`config.mk`:
```
export PLATFORM = ihp-sg13g2
export DESIGN_NAME = branch_resolve_unit
export DESIGN_NICKNAME = d
export VERILOG_FILES = /design/src/rtl/branch_resolve_unit.sv
export SDC_FILE = /design/constraint.sdc
export NUM_CORES = 1
export LEC_CHECK = 0
export BUFFER_PORTS_ARGS = -buffer_cell sg13g2_buf_2
export CAP_MARGIN = 20
export CORE_ASPECT_RATIO = 1.2
export CORE_MARGIN = 20
export CORE_UTILIZATION = 55
export CTS_BUF_LIST = sg13g2_buf_16
export CTS_CLUSTER_SIZE = 7
export DETAILED_ROUTE_END_ITERATION = 12
export GPL_TIMING_DRIVEN = 1
export MAX_ROUTING_LAYER = Metal4
export PLACE_DENSITY_LB_ADDON = 0.2
export SYNTH_ARGS = -nofsm -noshare
export SYNTH_HDL_FRONTEND = slang
export SYNTH_SLANG_ARGS = --single-unit
```
`constraint.sdc`:
```
create_clock -name clk -period 3.3 [get_ports clk]
set_input_delay 0.66 -clock clk [delete_from_list [all_inputs] [get_ports clk]]
set_output_delay 0.66 -clock clk [all_outputs]
set_load 0.02 [all_outputs]
```
`src/rtl/branch_resolve_unit.sv`:
```
// Branch resolution stage between ID and EX.
// Evaluates the branch condition, forms the branch target, registers the
// outcome for one cycle, flags mispredictions and maintains a 2-bit
// saturating branch history table that feeds predictions back to IF.
module branch_resolve_unit #(
  parameter int unsigned DATA_W    = 32,
  parameter int unsigned ADDR_W    = 32,
  parameter int unsigned BHT_DEPTH = 16,
  parameter int unsigned OFF_SHIFT = 2
) (
  input  logic              clk,
  input  logic              rst,
  // prediction lookup from IF
  input  logic [ADDR_W-1:0] lk_pc,
  output logic              lk_taken,
  // branch from ID
  input  logic              br_valid,
  input  logic [2:0]        br_op,
  input  logic [ADDR_W-1:0] br_pc,
  input  logic [ADDR_W-1:0] br_imm,
  input  logic [DATA_W-1:0] br_a,
  input  logic [DATA_W-1:0] br_b,
  input  logic              br_pred,
  input  logic              flush,
  // registered resolution
  output logic              res_valid,
  output logic              res_taken,
  output logic [ADDR_W-1:0] res_target,
  output logic              mispredict,
  output logic [ADDR_W-1:0] redirect_pc,
  // performance counters
  output logic [31:0]       branch_cnt,
  output logic [31:0]       mispred_cnt
);

  localparam int unsigned IDX_W = $clog2(BHT_DEPTH);

  localparam logic [2:0] OP_BEQ  = 3'b000;
  localparam logic [2:0] OP_BNE  = 3'b001;
  localparam logic [2:0] OP_BLT  = 3'b100;
  localparam logic [2:0] OP_BGE  = 3'b101;
  localparam logic [2:0] OP_BLTU = 3'b110;
  localparam logic [2:0] OP_BGEU = 3'b111;

  localparam logic [1:0] CTR_MIN   = 2'b00;
  localparam logic [1:0] CTR_MAX   = 2'b11;
  localparam logic [1:0] CTR_RESET = 2'b01;

  logic              accept;
  logic              op_known;
  logic              op_taken;
  logic              op_mispred;
  logic              eq;
  logic              lt_s;
  logic              lt_u;
  logic [ADDR_W-1:0] imm_shifted;
  logic [ADDR_W-1:0] target;
  logic [IDX_W-1:0]  lk_idx;
  logic [IDX_W-1:0]  br_idx;
  logic [1:0]        bht [BHT_DEPTH];
  logic [1:0]        bht_cur;
  logic [1:0]        bht_next;
  logic              bht_upd;
  logic              unused_pc_bits;

  // A branch is accepted only when present and not killed
  assign accept = br_valid & ~flush;

  // Operand comparisons shared by all conditions
  assign eq   = (br_a == br_b);
  assign lt_s = ($signed(br_a) < $signed(br_b));
  assign lt_u = (br_a < br_b);

  // Condition evaluation; reserved encodings resolve not-taken
  always_comb begin
    op_taken = 1'b0;
    op_known = 1'b1;
    case (br_op)
      OP_BEQ:  op_taken = eq;
      OP_BNE:  op_taken = ~eq;
      OP_BLT:  op_taken = lt_s;
      OP_BGE:  op_taken = ~lt_s;
      OP_BLTU: op_taken = lt_u;
      OP_BGEU: op_taken = ~lt_u;
      default: op_known = 1'b0;
    endcase
  end

  assign op_mispred = (op_taken != br_pred);

  // Word offset scaled to bytes; overflow wraps silently
  assign imm_shifted = br_imm << OFF_SHIFT;
  assign target      = br_pc + imm_shifted;

  // BHT indices skip the byte-offset bits of the PC
  assign lk_idx = lk_pc[IDX_W+1:2];
  assign br_idx = br_pc[IDX_W+1:2];

  // Prediction is the MSB of the looked-up counter
  assign lk_taken = bht[lk_idx][1];

  // Saturating next value of the counter addressed by the resolving branch
  always_comb begin
    bht_cur  = bht[br_idx];
    bht_next = bht_cur;
    if (op_taken) begin
      if (bht_cur != CTR_MAX) bht_next = bht_cur + 2'd1;
    end else begin
      if (bht_cur != CTR_MIN) bht_next = bht_cur - 2'd1;
    end
  end

  assign bht_upd = accept & op_known;

  // BHT storage: weakly not-taken after reset, trained on accepted branches
  always_ff @(posedge clk) begin
    if (rst) begin
      for (int i = 0; i < int'(BHT_DEPTH); i++) begin
        bht[i] <= CTR_RESET;
      end
    end else if (bht_upd) begin
      bht[br_idx] <= bht_next;
    end
  end

  // Resolution register: one-cycle pulse, payload held between branches
  always_ff @(posedge clk) begin
    if (rst) begin
      res_valid   <= 1'b0;
      res_taken   <= 1'b0;
      res_target  <= '0;
      mispredict  <= 1'b0;
      redirect_pc <= '0;
    end else if (accept) begin
      res_valid   <= 1'b1;
      res_taken   <= op_taken;
      res_target  <= target;
      mispredict  <= op_mispred;
      redirect_pc <= op_taken ? target : br_pc;
    end else begin
      res_valid   <= 1'b0;
      mispredict  <= 1'b0;
    end
  end

  // Performance counters, wrapping at 2^32
  always_ff @(posedge clk) begin
    if (rst) begin
      branch_cnt  <= 32'd0;
      mispred_cnt <= 32'd0;
    end else if (accept) begin
      branch_cnt <= branch_cnt + 32'd1;
      if (op_mispred) mispred_cnt <= mispred_cnt + 32'd1;
    end
  end

  // PC bits outside the BHT index are intentionally ignored
  assign unused_pc_bits = ^{lk_pc[ADDR_W-1:IDX_W+2], lk_pc[1:0]};

endmodule

```
==> results.md, run 1 <==
* P_sw at 1.184 mW
* Placed cells at 1,762
* Die Ht at 249.7 um
* I/O pin total at 300
* Tapcells at 0
* Footprint of the multi-input gates at 11,220 um^2
* Internal power at 5.128 mW
* Core Util, Final at 72.57%
* Sequential share of the synthesized area at 39.13%
* Pre-CTS setup slack at 0.1033 ns
* RR Startpoint: branch_cnt[0]$_SDFFE_PP0P_
* Antenna Nets Post-Route at 0
* DR WL Metal4 at 1.164 mm
* Netlist Area Pre-Place at 20,150 um^2
* Final worst path period need at 3.020 ns
* FMAX at 331.2 MHz
* Sequential cell area at 7887 um^2
* Fin cells at 1,812
* Setup violations, final at 0
* DRC viols at 0
* Layout Nets at 1,981
* Gr ovfl total at 0
* CP Launch Point: br_valid
* RSZ-0062 raised after global routing: false
* Hold slack at 0.2940 ns
* Site Rows at 54
* Clk sink count at 161
* R2R Path End: branch_cnt[31]$_SDFFE_PP0P_
* Synth Instances at 1,358
* Worst slew pin tran at 0.4396 ns
* Post-DP Area at 23,580 um^2
* CTS resizes at 0
* Endpoint class of the critical path: register
* PD cells at 244.6 nW/um^2
* Power after layout at 6.313 mW
* Vias in the first global route at 10.50k
* Clk pwr share at 46.3%
* Clk_skew at 0.005135 ns
* Worst min path class: reg2reg
* First-pass GRT wire length at 69.43 mm
* Die width at 214.8 um
* Port bufs at 269
* DR iter-0 viols at 522
* DR vias/cell at 5.632
* Most common cell in the netlist: dfrbpq_1
* Sequential power share at 43.1%
* Synthesized area per cell at 14.84 um^2
* Worst hold start: res_target[10]$_SDFFE_PP0P_
* Max Used Layer: Metal4
* Vias at 10.21k
* Starting Density at 56.67%
* Fillers at 1,655
* Max Cap Violations at 0
* Wl on Metal2 at 23.14 mm
* Logic gate share of total power at 10.6%
* Drt pass-1 iters at 4
* Max Fanout on Critical Path at 4
* Sw Ratio at 18.76%
* FF-to-FF setup slack at 0.48 ns
* Root cell of the clock tree: buf_16
* Hold depth at 2
* Startpoint Class: primary input
* Slew Limit Fails at 0
* WS Path Type: in2reg
* Post-route setup TNS at 0 ns
* Area Overhead vs Synth at 28.07%
* Max-fanout violation count at 1
* Main flop type after synthesis: dfrbpq_1
* GR Util All Layers at 15.29%
* Initial antenna violation count at 0
* Max clock buf depth at 3
* Antenna Cells at 0
* Htree depth at 5
* Clk pin slew, worst setup/hold paths at 0.02 ns
* Post-DP HPWL at 36.63 mm
* Yosys cell types at 30
* Synth area leaders: dfrbpq_1 39%, xnor2_1 7.4%, mux2_1 5.9%
* Metal3 WL at 21.04 mm
* VDD IR max at 0.004372 V
* CTS Buf Count at 49
* Worst-Skew Late Latency at 0.29 ns
* Die Area at 53,620 um^2
* Yosys top cell by area: dfrbpq_1
* Routed length per instance at 25.02 um
* Syn. warnings at 1
* Post-Layout Inst Area at 25,810 um^2
* FF+latch count, synth at 161
* Ratio of cells with drive above 1 in the final layout at 18.05%
* GP Congestion at 0.7592
* Final period utilization at 91.51%
* CTS tree: built
* CP arrival at 3.19 ns
* Outcome: finished, violations left
* WL final at 45.34 mm
* Worst R2R Path Depth at 12
* Slew margin rel. at 82.47%
* Total leakage power at 781.7 nW
* Core footprint at 35,570 um^2
* Worst EP required at 3.47 ns
* Postcts setup bufs at 0
* Largest net degree at the start of global routing at 17
* Worst Hold End: res_target[10]$_SDFFE_PP0P_
* Worst Slack Setup Final at 0.2803 ns
* Final hold vios at 0
* Failing checks: max-fanout violations
* Hold buffers post-CTS at 0
* Synth cell count leaders: 161 x dfrbpq_1, 154 x nor2_1, 116 x nand2_1
* Area share of the largest cell type after synthesis at 39.13%
-- worst max-delay path by stage --
stage	to	slack, ns	cells after the start
2_1_floorplan	branch_cnt[31]$_SDFFE_PP0P_	0.43	12
3_3_place_gp	branch_cnt[31]$_SDFFE_PP0P_	0.13	13
3_5_place_dp	branch_cnt[31]$_SDFFE_PP0P_	0.10	13
4_1_cts	branch_cnt[24]$_SDFFE_PP0P_	0.34	13
5_1_grt	branch_cnt[24]$_SDFFE_PP0P_	0.09	13
6_report	branch_cnt[31]$_SDFFE_PP0P_	0.28	13
-- critical path, stage by stage --
cell     delay [ns]
buf_2          0.06
nor2b_2        0.11
and4_1         0.20
nand4_1        0.25
nor4_2         0.26
nand4_1        0.33
nor4_2         0.28
nand4_1        0.30
nor4_2         0.26
nand4_1        0.22
nor2_1         0.10
xnor2_1        0.11
nor2_1         0.04
-- cell usage in the layout (no fill, tap or decap), types with 63 or more instances in the layout --
cell type	instances
buf_1	67
nand2_1	116
a21oi_1	81
o21ai_1	96
tiehi	161
nor2_1	154
inv_1	63
dfrbpq_1	161
xnor2_1	103
nor2b_1	78
buf_2	274
mux2_1	65
-- power groups by stage --
stage	logic [mW]	clock network, mW	registers (mW)
CTS	0.664	2.93	2.72
finish	0.670	2.92	2.72
global route	0.736	3.03	2.73
detailed placement	0.660	0	2.74
floorplan	0.413	0	2.76
global placement	0.645	0	2.74
-- cells by family after synthesis --
| group | after synthesis | synth area share [%] |
|---|---|---|
| buffers and inverters | 159 | 5.168 |
| DFF | 161 | 39.13 |
| and+or+nand+nor | 583 | 25.22 |
| other | 1 | 0.03601 |
| muxes | 80 | 8.688 |
| xor gates and xnor gates | 146 | 10.52 |
| AOI/OAI and AO/OA | 228 | 11.24 |
-- state kept, by name (all words and copies together) (netlist names) --
signal and flops:
bht 32, branch_cnt 32, mispred_cnt 32, res_target 32, redirect_pc 30, mispredict 1
res_taken 1, res_valid 1
-- layer usage --
layer,vias up,global-route usage (%)
Metal2,4561,26.38
Metal1,5479,-
Metal3,165,18.55
Metal5,-,-
Metal4,0,0.07401
-- layout make-up --
type | instances | area share (%)
clock inverter | 1 | 0.02109
inverter | 62 | 1.307
timing repair buffer | 341 | 11.51
tie | 161 | 4.527
sequential | 161 | 30.56
clock buffer | 49 | 8.611
multi-input combinational | 1037 | 43.46
Note: power is estimated with default switching activity, not from simulation.
==> run 2: changes to the inputs <==
PLACE_DENSITY = 0.79   (was default)
PLACE_DENSITY_LB_ADDON = default   (was 0.2)
==> run 2 against run 1 <==
The flow still finishes with violations (max-fanout violations). Routed wire length rose by 2.6%. Setup slack got worse by 0.013 ns. Critical endpoint unchanged. Sequential power barely moved.
==> results.md, run 2 (synthesis gave the netlist of run 1 again) <==
* Post-DP Area at 23,600 um^2 (about the same)
* Post-DP HPWL at 37.22 mm (+1.6%)
* Slew margin rel. at 83.95% (+1.5 points)
* Slew Limit Fails at 0 (unchanged)
* Final worst path period need at 3.033 ns (+0.01292 ns)
* Post-route setup TNS at 0 ns (unchanged)
* Initial antenna violation count at 0 (unchanged)
* Tapcells at 0 (unchanged)
* Die Ht at 249.7 um (unchanged)
* CTS Buf Count at 49 (unchanged)
* DR vias/cell at 5.744 (+2.0%)
* DR iter-0 viols at 563 (+7.9%)
* Core footprint at 35,570 um^2 (unchanged)
* Final period utilization at 91.90% (+0.39 points)
* Clk_skew at 0.006188 ns (+0.001053 ns)
* First-pass GRT wire length at 71.86 mm (+3.5%)
* Final hold vios at 0 (unchanged)
* Area Overhead vs Synth at 28.17% (about the same)
* Startpoint Class: primary input
* GR Util All Layers at 15.85% (+0.56 points)
* Clk sink count at 161 (unchanged)
* Post-Layout Inst Area at 25,830 um^2 (about the same)
* GP Congestion at 0.7730 (+1.8%)
* Max-fanout violation count at 1 (unchanged)
* Layout Nets at 1,982 (+0.050%)
* Max Cap Violations at 0 (unchanged)
* Root cell of the clock tree: buf_16
* Vias at 10.41k (+2.0%)
* Commonest cells after routing, fill and taps aside: 273 x buf_2, 161 x dfrbpq_1, 161 x tiehi
* PD cells at 245.2 nW/um^2 (+0.25%)
* RSZ-0062 raised after global routing: false
* Postcts setup bufs at 0 (unchanged)
* CP arrival at 3.20 ns (about the same)
* DR WL Metal4 at 1.481 mm (+27%)
* Worst EP required at 3.47 ns (about the same)
* Hold slack at 0.2875 ns (-0.006517 ns)
* Htree depth at 5 (unchanged)
* Drt pass-1 iters at 5 (+1)
* Outcome: finished, violations left
* CTS tree: built
* Worst slew pin tran at 0.4024 ns (-0.03715 ns)
* Most common cell after layout, fill and taps aside: buf_2
* Vias in the first global route at 10.57k (+0.66%)
* Largest net degree at the start of global routing at 17 (unchanged)
* Routed length per instance at 25.66 um (+2.5%)
* Clk pin slew, worst setup/hold paths at 0.02 ns (about the same)
* Endpoint class of the critical path: register
* Max Fanout on Critical Path at 4 (unchanged)
* Total leakage power at 791.8 nW (+1.3%)
* Failing checks: max-fanout violations
* Site Rows at 54 (unchanged)
* Antenna Cells at 0 (unchanged)
* Setup violations, final at 0 (unchanged)
* Starting Density at 56.67% (unchanged)
* FMAX at 329.7 MHz (-0.43%)
* Ratio of cells with drive above 1 in the final layout at 18.09% (+0.045 points)
* Core Util, Final at 72.63% (about the same)
* Worst-Skew Late Latency at 0.29 ns (about the same)
* Pre-CTS setup slack at 0.06587 ns (-0.03740 ns)
* CTS resizes at 0 (unchanged)
* WL final at 46.52 mm (+2.6%)
* Gr ovfl total at 0 (unchanged)
* VDD IR max at 0.003780 V (-14%)
* Hold buffers post-CTS at 0 (unchanged)
* DRC viols at 0 (unchanged)
* WS Path Type: in2reg
* Wl on Metal2 at 24.11 mm (+4.2%)
* I/O pin total at 300 (unchanged)
* Worst Slack Setup Final at 0.2674 ns (-0.01292 ns)
* Worst min path class: reg2reg
* Port bufs at 269 (unchanged)
* Antenna Nets Post-Route at 0 (unchanged)
* Max clock buf depth at 3 (unchanged)
* Metal3 WL at 20.93 mm (-0.52%)
* Die width at 214.8 um (unchanged)
* Die Area at 53,620 um^2 (unchanged)
## run 2: cell types whose count changed in the layout (fill, tap and decap cells not counted)
cell | before | now
buf_4 | 0 | 2
buf_2 | 274 | 273
## run 2: layer usage
layer   vias to the layer above  GRT usage [%]  part of all wire, %
Metal1                     5493              -                    -
Metal2                     4694          28.65                   52
Metal3                      227          18.05                   45
Metal4                        0         0.2632                  3.2
Metal5                        -              -                    0
## run 2: area by class of cell
| cell class | count | area (um^2) |
|---|---|---|
| multi-input cells | 1037 | 11220 |
| fillers | 1612 | 9734 |
| flip-flops and latches | 161 | 7887 |
| repair buffers | 342 | 2992 |
| clock buffers | 49 | 2223 |
| tie cells | 161 | 1168 |
| inverters | 62 | 337.5 |
| clock inverters | 1 | 5.443 |
## run 2: metrics by stage
| step | std cells | total power, mW |
|---|---|---|
| final | 1813 | 6.334 |
| after global routing | 1813 | 6.512 |
| after CTS | 1813 | 6.339 |
| after floorplan | 1518 | 3.177 |
| after detailed placement | 1763 | 3.402 |
| after global placement | 1763 | 3.384 |
## run 2: report_power, final
part	internal [mW]	switching, mW	total [mW]
registers	2.70	0.0232	2.72
logic	0.283	0.391	0.674
clock network	2.15	0.789	2.94
## run 2: worst max-delay path, stage by stage
cell and delay [ns]:
buf_2 0.06, nor2b_2 0.10, and4_1 0.20, nand4_1 0.17
nor4_2 0.21, nand4_1 0.33, nor4_2 0.30, nand4_1 0.34
nor4_2 0.28, nand4_1 0.24, nor2_1 0.12, xnor2_1 0.12
nor2_1 0.05
## run 2: path summary, 6_finish.rpt
check / startpoint / endpoint / slack, ns / cells past startpoint
max: br_valid / branch_cnt[31]$_SDFFE_PP0P_ / 0.27 / 13
min reg2reg: res_target[23]$_SDFFE_PP0P_ / res_target[23]$_SDFFE_PP0P_ / 0.29 / 2
max reg2reg: branch_cnt[0]$_SDFFE_PP0P_ / branch_cnt[31]$_SDFFE_PP0P_ / 0.47 / 12
min: res_target[23]$_SDFFE_PP0P_ / res_target[23]$_SDFFE_PP0P_ / 0.29 / 2
==> run 3: changes to the inputs <==
clock period = 3.7 ns   (was 3.3 ns; I/O delays follow)
==> run 3 against run 2 <==
The flow still finishes with violations (max-fanout violations). Via count down 0.98%. Non-clock buffer count up 1. Final cell count about the same. Combinational power down 11%. Utilization about the same. First-iteration DRC count up 17%. Clock-buffer cell count unchanged. Clock skew up 0.00084 ns. Setup slack better by 0.31 ns. Register-to-register slack better by 0.36 ns. Critical endpoint unchanged. Largest cell class unchanged. Highest routed layer unchanged.
==> results.md, run 3 (synthesis gave the netlist of run 1 again) <==
* Total leakage power at 790.4 nW (-0.17%)
* FMAX at 319.8 MHz
* Commonest cells after routing, fill and taps aside: 270 x buf_2, 161 x dfrbpq_1, 161 x tiehi
* Worst EP required at 3.87 ns (+0.40 ns)
* Clk_skew at 0.007027 ns (+0.0008398 ns)
* Worst slew pin tran at 0.4287 ns (+0.02621 ns)
* Max Cap Violations at 0 (unchanged)
* Setup violations, final at 0 (unchanged)
* Core footprint at 35,570 um^2 (unchanged)
* Post-DP HPWL at 36.69 mm (-1.4%)
* Port bufs at 269 (unchanged)
* Failing checks: max-fanout violations
* Critical path cell sequence: buf_2, nor2b_2, and4_1, nand4_1, nor4_2, nand4_1, nor4_2, nand4_1, nor4_2, nand4_1, nor2_1, xnor2_1, nor2_1
* Initial antenna violation count at 0 (unchanged)
* Hold buffers post-CTS at 0 (unchanged)
* CTS resizes at 0 (unchanged)
* Slew margin rel. at 82.90% (-1.0 points)
* Die Ht at 249.7 um (unchanged)
* Ratio of cells with drive above 1 in the final layout at 17.81% (-0.29 points)
* Endpoint class of the critical path: register
* Power after layout at 5.636 mW (-11%)
* Worst min path class: reg2reg
* Startpoint Class: primary input
* Pre-CTS setup slack at 0.3914 ns (+0.3256 ns)
* Post-route setup TNS at 0 ns (unchanged)
* Antenna Cells at 0 (unchanged)
* WL final at 45.72 mm (-1.7%)
* Die width at 214.8 um (unchanged)
* Vias in the first global route at 10.44k (-1.2%)
* Gr ovfl total at 0 (unchanged)
* Slew Limit Fails at 0 (unchanged)
* Outcome: finished, violations left
* WS Path Type: in2reg
* Antenna Nets Post-Route at 0 (unchanged)
* GP Congestion at 0.7738 (+0.10%)
* DR iter-0 viols at 657 (+17%)
* Starting Density at 56.67% (unchanged)
* First-pass GRT wire length at 70.30 mm (-2.2%)
* Site Rows at 54 (unchanged)
* Tapcells at 0 (unchanged)
* Vias at 10.31k (-0.98%)
* Most common cell after layout, fill and taps aside: buf_2
* RSZ-0062 raised after global routing: false
* Crit-path max cell delay at 0.32 ns (-0.02 ns)
* CP most frequent cell: nand4_1
* Postcts setup bufs at 0 (unchanged)
* Final worst path period need at 3.127 ns
* Area Overhead vs Synth at 28.11% (about the same)
* Final hold vios at 0 (unchanged)
* Worst Slack Setup Final at 0.5731 ns (+0.3057 ns)
* WP buf/inv at 1 (unchanged)
* Htree depth at 5 (unchanged)
* DRC viols at 0 (unchanged)
* CTS tree: built
* Post-Layout Inst Area at 25,820 um^2 (about the same)
* I/O pin total at 300 (unchanged)
* Worst path slowest cell: nand4_1
* VDD IR max at 0.006018 V (+59%)
* Final period utilization at 84.51%
* Clk pin slew, worst setup/hold paths at 0.02 ns (about the same)
* Clk sink count at 161 (unchanged)
* Root cell of the clock tree: buf_16
* CP arrival at 3.29 ns (+0.09 ns)
* Largest net degree at the start of global routing at 17 (unchanged)
* Worst-Skew Late Latency at 0.29 ns (about the same)
* Crit-path leading delay family: simple AND/OR/NAND/NOR gates
* Die Area at 53,620 um^2 (unchanged)
* Max-fanout violation count at 1 (unchanged)
* Max Fanout on Critical Path at 4 (unchanged)
* Post-DP Area at 23,590 um^2 (about the same)
* Layout Nets at 1,983 (+0.050%)
* CTS Buf Count at 49 (unchanged)
* PD cells at 218.3 nW/um^2 (-11%)
* GR Util All Layers at 15.51% (-0.34 points)
* Routed length per instance at 25.21 um (-1.8%)
* Max clock buf depth at 3 (unchanged)
* Drt pass-1 iters at 5 (unchanged)
* Hold slack at 0.2906 ns (+0.003151 ns)
* DR vias/cell at 5.685 (-1.0%)
## run 3: worst reg2reg max path, stage delays in order (launching register included)
cell and delay (ns):
dfrbpq_1 0.22, and2_1 0.13, and4_1 0.20, nand4_1 0.29, nor4_2 0.26, nand4_1 0.32
nor4_2 0.28, nand4_1 0.32, nor4_2 0.27, nand4_1 0.21, nor2_1 0.10, xnor2_1 0.10
nor2_1 0.04
## run 3: where the power goes
part           internal (mW)  switching [mW]
Sequential              2.41          0.0205
Clock                   1.92           0.695
Combinational          0.250           0.347
## run 3: cell type report
| class | count | area (um^2) |
|---|---|---|
| Clock buffer | 49 | 2223 |
| Clock inverter | 1 | 5.443 |
| Fill cell | 1631 | 9747 |
| Inverter | 62 | 337.5 |
| Multi-Input combinational cell | 1037 | 11220 |
| Sequential cell | 161 | 7887 |
| Tie cell | 161 | 1168 |
| Timing Repair Buffer | 343 | 2979 |
## run 3: per-layer routing
metal | wire length [um] | track usage [%] | vias to the layer above
Metal3 | 20680 | 17.88 | 208
Metal1 | - | - | 5486
Metal4 | 1196 | 0.1645 | 0
Metal2 | 23850 | 27.85 | 4618
Metal5 | 0 | - | -
## run 3: final timing paths
kind | from | to | slack, ns | cells after the start
max | br_valid | branch_cnt[31]$_SDFFE_PP0P_ | 0.57 | 13
min | res_target[23]$_SDFFE_PP0P_ | res_target[23]$_SDFFE_PP0P_ | 0.29 | 2
max reg2reg | branch_cnt[0]$_SDFFE_PP0P_ | branch_cnt[31]$_SDFFE_PP0P_ | 0.83 | 12
min reg2reg | res_target[23]$_SDFFE_PP0P_ | res_target[23]$_SDFFE_PP0P_ | 0.29 | 2
## run 3: stage by stage
step,cells,util (%)
2_1_floorplan,1518,-
3_5_place_dp,1764,66.33
6_report,1814,72.59
3_3_place_gp,1764,66.33
5_1_grt,1814,72.59
4_1_cts,1814,72.59
